$ cat src/rtl/apb_master_n_if.sv
// Core-side request/response and APB3 bus bundle for apb_master_n.
// APB_PSLVERR_EN adds the per-slave PSLVERR lanes to both modports.
interface apb_master_n_if #(
    parameter int unsigned NUM_SLAVES = 6
);
    logic                       transfer;
    logic                       write;
    logic [31:0]                addr;
    logic [31:0]                wdata;
    logic [31:0]                rdata;
    logic                       ready;
    logic                       bus_err;

    logic [31:0]                PADDR;
    logic                       PWRITE;
    logic [31:0]                PWDATA;
    logic                       PENABLE;
    logic [NUM_SLAVES-1:0]      PSEL;
    logic [NUM_SLAVES*32-1:0]   PRDATA;
    logic [NUM_SLAVES-1:0]      PREADY;
`ifdef APB_PSLVERR_EN
    logic [NUM_SLAVES-1:0]      PSLVERR;

    modport master (
        input  transfer, write, addr, wdata, PRDATA, PREADY, PSLVERR,
        output rdata, ready, bus_err, PADDR, PWRITE, PWDATA, PENABLE, PSEL
    );
    modport slave (
        output transfer, write, addr, wdata, PRDATA, PREADY, PSLVERR,
        input  rdata, ready, bus_err, PADDR, PWRITE, PWDATA, PENABLE, PSEL
    );
`else
    modport master (
        input  transfer, write, addr, wdata, PRDATA, PREADY,
        output rdata, ready, bus_err, PADDR, PWRITE, PWDATA, PENABLE, PSEL
    );
    modport slave (
        output transfer, write, addr, wdata, PRDATA, PREADY,
        input  rdata, ready, bus_err, PADDR, PWRITE, PWDATA, PENABLE, PSEL
    );
`endif
endinterface

$ cat src/rtl/apb_master_n.sv
// APB3 bridge from the core bus to NUM_SLAVES windowed slaves, with decode error and ACCESS timeout.
// Latency: ready 2 cycles after transfer (mapped, zero wait), 1 cycle on decode error, 1+TIMEOUT_CYCLES on timeout.
// Backpressure: slave stalls via PREADY; new requests are taken only in IDLE. Optional macro APB_PSLVERR_EN.
module apb_master_n #(
    parameter int unsigned NUM_SLAVES     = 6,
    parameter logic [31:0] BASE_ADDR      = 32'h1000_0000,
    parameter int unsigned SLOT_LOG2      = 12,
    parameter int unsigned TIMEOUT_CYCLES = 255
) (
    input  logic          PCLK,
    input  logic          PRESET,
    apb_master_n_if.master bus
);
    localparam int unsigned SEL_W = (NUM_SLAVES > 1) ? $clog2(NUM_SLAVES) : 1;

    typedef enum logic [1:0] {IDLE, SETUP, ACCESS, ERR} state_t;

    state_t                state_q, state_d;
    logic [SEL_W-1:0]      sel_q, sel_d;
    logic [15:0]           cnt_q, cnt_d;
    logic [31:0]           paddr_q, paddr_d;
    logic                  pwrite_q, pwrite_d;
    logic [31:0]           pwdata_q, pwdata_d;
    logic [NUM_SLAVES-1:0] psel_q, psel_d;
    logic                  penable_q, penable_d;

    logic [31:0] off;
    logic [31:0] idx;
    logic        mapped;
    logic        lane_rdy;
    logic        lane_err;
    logic [31:0] lane_dat;
    logic        timeout;
    logic        ready;
    logic        bus_err;
    logic [31:0] rdata;

    // Unsigned compare on addr guards against the subtraction wrapping below BASE_ADDR.
    always_comb begin
        off    = bus.addr - BASE_ADDR;
        idx    = off >> SLOT_LOG2;
        mapped = (bus.addr >= BASE_ADDR) && (idx < NUM_SLAVES);
    end

    assign lane_rdy = bus.PREADY[sel_q];
    assign lane_dat = bus.PRDATA[32*sel_q +: 32];
`ifdef APB_PSLVERR_EN
    assign lane_err = bus.PSLVERR[sel_q];
`else
    assign lane_err = 1'b0;
`endif
    assign timeout = (cnt_q == 16'(TIMEOUT_CYCLES - 1));

    always_comb begin
        state_d   = state_q;
        sel_d     = sel_q;
        cnt_d     = cnt_q;
        paddr_d   = paddr_q;
        pwrite_d  = pwrite_q;
        pwdata_d  = pwdata_q;
        psel_d    = psel_q;
        penable_d = penable_q;
        ready     = 1'b0;
        bus_err   = 1'b0;
        rdata     = 32'h0;
        case (state_q)
            IDLE: begin
                if (bus.transfer) begin
                    paddr_d  = bus.addr;
                    pwrite_d = bus.write;
                    pwdata_d = bus.wdata;
                    sel_d    = idx[SEL_W-1:0];
                    if (mapped) begin
                        state_d = SETUP;
                        psel_d  = NUM_SLAVES'(1) << idx[SEL_W-1:0];
                    end else begin
                        state_d = ERR;
                    end
                end
            end
            SETUP: begin
                state_d   = ACCESS;
                penable_d = 1'b1;
                cnt_d     = 16'h0;
            end
            ACCESS: begin
                // A ready slave wins over an expiring timeout in the same cycle.
                if (lane_rdy) begin
                    ready     = 1'b1;
                    bus_err   = lane_err;
                    rdata     = (pwrite_q || lane_err) ? 32'h0 : lane_dat;
                    state_d   = IDLE;
                    psel_d    = '0;
                    penable_d = 1'b0;
                end else if (timeout) begin
                    ready     = 1'b1;
                    bus_err   = 1'b1;
                    state_d   = IDLE;
                    psel_d    = '0;
                    penable_d = 1'b0;
                end else begin
                    cnt_d = cnt_q + 16'h1;
                end
            end
            ERR: begin
                ready   = 1'b1;
                bus_err = 1'b1;
                state_d = IDLE;
            end
            default: state_d = IDLE;
        endcase
    end

    always_ff @(posedge PCLK or negedge PRESET) begin
        if (!PRESET) begin
            state_q   <= IDLE;
            sel_q     <= '0;
            cnt_q     <= 16'h0;
            paddr_q   <= 32'h0;
            pwrite_q  <= 1'b0;
            pwdata_q  <= 32'h0;
            psel_q    <= '0;
            penable_q <= 1'b0;
        end else begin
            state_q   <= state_d;
            sel_q     <= sel_d;
            cnt_q     <= cnt_d;
            paddr_q   <= paddr_d;
            pwrite_q  <= pwrite_d;
            pwdata_q  <= pwdata_d;
            psel_q    <= psel_d;
            penable_q <= penable_d;
        end
    end

    assign bus.ready   = ready;
    assign bus.bus_err = bus_err;
    assign bus.rdata   = rdata;
    assign bus.PADDR   = paddr_q;
    assign bus.PWRITE  = pwrite_q;
    assign bus.PWDATA  = pwdata_q;
    assign bus.PSEL    = psel_q;
    assign bus.PENABLE = penable_q;
endmodule

$ cat src/flat_wrapper.sv
// flat-port wrapper written by rule: the top's interface ports become plain ports
module apb_master_n_flat 
#(
    parameter int unsigned NUM_SLAVES     = 6,
    parameter logic [31:0] BASE_ADDR      = 32'h1000_0000,
    parameter int unsigned SLOT_LOG2      = 12,
    parameter int unsigned TIMEOUT_CYCLES = 255
)
  (PCLK, PRESET, bus_transfer, bus_write, bus_addr, bus_wdata, bus_PRDATA, bus_PREADY, bus_rdata, bus_ready, bus_bus_err, bus_PADDR, bus_PWRITE, bus_PWDATA, bus_PENABLE, bus_PSEL);
  apb_master_n_if #(.NUM_SLAVES(NUM_SLAVES)) bus_i ();
  input  logic PCLK;
  input  logic PRESET;
  input wire logic [$bits(bus_i.transfer)-1:0] bus_transfer;
  input wire logic [$bits(bus_i.write)-1:0] bus_write;
  input wire logic [$bits(bus_i.addr)-1:0] bus_addr;
  input wire logic [$bits(bus_i.wdata)-1:0] bus_wdata;
  input wire logic [$bits(bus_i.PRDATA)-1:0] bus_PRDATA;
  input wire logic [$bits(bus_i.PREADY)-1:0] bus_PREADY;
  output wire logic [$bits(bus_i.rdata)-1:0] bus_rdata;
  output wire logic [$bits(bus_i.ready)-1:0] bus_ready;
  output wire logic [$bits(bus_i.bus_err)-1:0] bus_bus_err;
  output wire logic [$bits(bus_i.PADDR)-1:0] bus_PADDR;
  output wire logic [$bits(bus_i.PWRITE)-1:0] bus_PWRITE;
  output wire logic [$bits(bus_i.PWDATA)-1:0] bus_PWDATA;
  output wire logic [$bits(bus_i.PENABLE)-1:0] bus_PENABLE;
  output wire logic [$bits(bus_i.PSEL)-1:0] bus_PSEL;
  assign bus_i.transfer = bus_transfer;
  assign bus_i.write = bus_write;
  assign bus_i.addr = bus_addr;
  assign bus_i.wdata = bus_wdata;
  assign bus_i.PRDATA = bus_PRDATA;
  assign bus_i.PREADY = bus_PREADY;
  assign bus_rdata = bus_i.rdata;
  assign bus_ready = bus_i.ready;
  assign bus_bus_err = bus_i.bus_err;
  assign bus_PADDR = bus_i.PADDR;
  assign bus_PWRITE = bus_i.PWRITE;
  assign bus_PWDATA = bus_i.PWDATA;
  assign bus_PENABLE = bus_i.PENABLE;
  assign bus_PSEL = bus_i.PSEL;
  apb_master_n #(.NUM_SLAVES(NUM_SLAVES), .BASE_ADDR(BASE_ADDR), .SLOT_LOG2(SLOT_LOG2), .TIMEOUT_CYCLES(TIMEOUT_CYCLES)) u_core (.PCLK(PCLK), .PRESET(PRESET), .bus(bus_i));
endmodule
$ cat config.mk
export PLATFORM = asap7
export DESIGN_NAME = apb_master_n_flat
export DESIGN_NICKNAME = d
export VERILOG_FILES = /design/src/rtl/apb_master_n_if.sv /design/src/rtl/apb_master_n.sv /design/src/flat_wrapper.sv
export SDC_FILE = /design/constraint.sdc
export NUM_CORES = 1
export LEC_CHECK = 0
export ABC_CLOCK_PERIOD_IN_PS = 885
export BUFFER_PORTS_ARGS = -buffer_cell BUFx2_ASAP7_75t_R
export CORE_ASPECT_RATIO = 0.9
export CORE_UTILIZATION = 52
export CORNER = TC
export CTS_CLUSTER_DIAMETER = 50
export DETAILED_ROUTE_END_ITERATION = 10
export GPL_TIMING_DRIVEN = 0
export PLACE_DENSITY = 0.85
export REMOVE_ABC_BUFFERS = 1
export SLEW_MARGIN = 20
export SYNTH_ARGS = -nofsm -noshare
export SYNTH_HDL_FRONTEND = slang
export SYNTH_SLANG_ARGS = --single-unit
$ cat constraint.sdc
# times in ps, capacitances in fF
create_clock -name PCLK -period 885 [get_ports PCLK]
set_clock_uncertainty 5 [all_clocks]
set_input_delay 177 -clock PCLK [delete_from_list [all_inputs] [get_ports PCLK]]
set_output_delay 177 -clock PCLK [all_outputs]
set_load 5 [all_outputs]
==> metrics.cfg <==
[status]
status = complete, no violations

[sta]
min_period_over_period = 0.927
holdWs_ps = 50.0
timing.fmax_mhz = 1220
slew_viol_final = 0
rsz0062_at_grt = no
fin_ws_ps = 64.9
hold_viol_final = 0
setup_viol = 0
worstMarginPinSlew_ps = 254
slew_headroom = 0.207
finalCriticalPeriod_ps = 820

[yosys]
synth_seq_area_share = 0.356
netlist.area_leader.share = 0.356
ys_types = 25
yosys.area_share.xor_xnor = 0
synthCells = 840
synth_compound_area_frac = 0.257
yosys.area_share.simple = 0.272
synth-seq-cells = 90
avgSynthCellArea_um2 = 0.114
synth_top_cell_by_area = DFFASRHQNx1
synth_comb_area_leader = simple AND/OR/NAND/NOR gates
synthTopCellsByArea = DFFASRHQNx1, AND2x2, AO21x1, INVx1, OA211x2
yosysWarnings = 1
synth_fa_ha_area_frac = 0
netlist_area_um2 = 95.7

[detailed_routing]
route.m4.wl_um = 589
via_per_inst = 6.67
drc = 0
first_iter_violations = 233
post_drt_wl_per_cell_um = 2.12
drt-total-wl_um = 2930
antenna_left = 0
vias = 9197
wl_m3_um = 1200
wl_m2_um = 857
dr.pass1.iters = 4

[floorplanning]
core_um2 = 181
die_area_um2 = 242
rows = 47
die_h_um = 14.9
num_io_pins = 372
start_util = 0.529
die_w_um = 16.3

[placement]
dp_worst_setup_slack_ps = 153
gp_congestion = 0.588
port_buffers = 371
hpwl_um = 2390

[cts]
clock_path_buffers = 2
postCtsSetupBuffers = 0
cts_resized = 0
cts_tree = built
path_clk_slew_ps = 27
cts-root-buf = BUFx4
cts_num_sinks = 90
cts_htree_levels = 3
insertion_delay_ps = 66
numCtsBuffers = 9
cts-hold-fix-buffers = 0

[critical_path]
startpoint_type = flip-flop
worstPathArrival_ps = 638
endpoint_kind = output port
path_max_fanout = 34
critPathKind = flip-flop to output port
required_ps = 703

[cells_and_area]
insertedDiodeCount = 0
area_growth_pct = 37.3
fin_util = 0.726
drive_gt1_frac = 0.524
fin_nets = 1546

[power_and_ir_drop]
powerDensity_mw_per_mm2 = 6870
power.leakage_uw = 0.104
ir_drop_v = 0.00184

[global_route]
grt_max_degree = 45
grt_pass1_vias = 8593
globalRouteTotalUtil = 0.144
grt_remaining_overflow = 0
grt_pass1_wl_um = 4470

[run]
maxCapViolations = 0

[hold_path]
hp-class = flip-flop to flip-flop

==> cells in the mapped netlist <==
library cell / n
AND2x2: 171
INVx1: 156
AO21x1: 149
DFFASRHQNx1: 90
BUFx2: 52
OR2x2: 39
OA211x2: 36
AO32x1: 35
NAND2x1: 34
OA21x2: 11
OAI21x1: 11
OR3x1: 10
NOR2x1: 9
OR4x1: 7
AND3x1: 6
AND4x1: 5
AND5x1: 5
OR5x1: 3
AO211x2: 2
AOI21x1: 2
BUFx3: 2
NOR3x1: 2
AOI211x1: 1
BUFx6f: 1
TIEHIx1: 1
==> logic make-up (layout without fill, tap and decap cells) <==
kind of cell | count (synthesis) | in the layout
other | 1 | 90
AOI/OAI and AO/OA | 247 | 247
buffers and inverters | 211 | 567
DFF | 90 | 90
and+or+nand+nor | 291 | 291
==> flip-flops by register name, indices dropped and copies added (netlist names) <==
signal and flops:
u_core.state_q 2, u_core.bus.PWDATA 32, u_core.bus.PSEL 6, u_core.bus.PADDR 32, u_core.bus.PWRITE 1, u_core.bus.PENABLE 1, u_core.cnt_q 16
==> per-stage QoR <==
step / setup TNS, ps / std cells / total power (uW) / instance area [um2]
floorplan: -3360 / 874 / 672 / 95.5
global placement: -11027 / 1339 / 818 / 125
detailed placement: 0 / 1363 / 831 / 129
CTS: 0 / 1379 / 902 / 131
global route: 0 / 1379 / 935 / 131
finish: 0 / 1379 / 903 / 131
==> path summary, 6_finish.rpt <==
check	from	end	slack (ps)	depth (start not counted)
max reg2reg	u_core.bus.PADDR[14]	u_core.cnt_q[15]	369	6
max in group asynchronous	PRESET	u_core.bus.PSEL[1]	656	3
min reg2reg	u_core.bus.PSEL[1]	u_core.bus.PSEL[1]	50	1
max	u_core.bus.PADDR[14]	bus_rdata[30]	65	6
min in group asynchronous	PRESET	u_core.bus.PWDATA[28]	101	1
min	u_core.bus.PSEL[1]	u_core.bus.PSEL[1]	50	1
==> routing by layer <==
metal	track usage	up-vias	part of all wire
M7	0	-	0
M1	-	3523	-
M2	0.291	4558	0.29
M4	0.105	248	0.20
M6	0	0	0
M5	0.0792	0	0.095
M3	0.247	868	0.41
==> cell type report <==
type | count | area, um2
clock buffer | 11 | 1.20
sequential | 90 | 34.1
inverter | 156 | 6.88
multi-input combinational | 538 | 50.6
timing repair buffer | 395 | 31.2
clock inverter | 5 | 0.744
tap | 94 | 2.74
fill | 1016 | 49.5
tie | 90 | 3.94
==> worst max-delay path, stage by stage (launching register included) <==
cell and delay [ps]:
DFFASRHQNx1 154, INVx1 46, AND2x2 70, AO32x1 77, AND3x1 128, AND2x2 49, BUFx2 29
==> cells in the final DEF, fill, tap and decap left out, types with 2 or more instances in the layout <==
cell type / synthesis / layout
AO32x1: 35 / 35
AO211x2: 2 / 2
BUFx2: 52 / 371
DFFASRHQNx1: 90 / 90
OR4x1: 7 / 7
AND3x1: 6 / 6
INVx2: 0 / 2
INVx3: 0 / 2
AOI21x1: 2 / 2
BUFx6f: 1 / 20
OAI21x1: 11 / 11
NAND2x1: 34 / 34
NOR3x1: 2 / 2
OR3x1: 10 / 10
AND2x2: 171 / 171
NOR2x1: 9 / 9
OR2x2: 39 / 39
INVx1: 156 / 153
AO21x1: 149 / 149
TIEHIx1: 1 / 90
OA21x2: 11 / 11
AND5x1: 5 / 5
OA211x2: 36 / 36
BUFx16f: 0 / 3
BUFx4: 0 / 9
OR5x1: 3 / 3
AND4x1: 5 / 5
==> report_power, final <==
part,internal [uW],total [uW],switching (uW)
combinational,287,622,335
sequential,178,208,30.4
clock,27.9,72.5,44.6
total,493,903,410
Note: power is estimated with default switching activity, not from simulation.
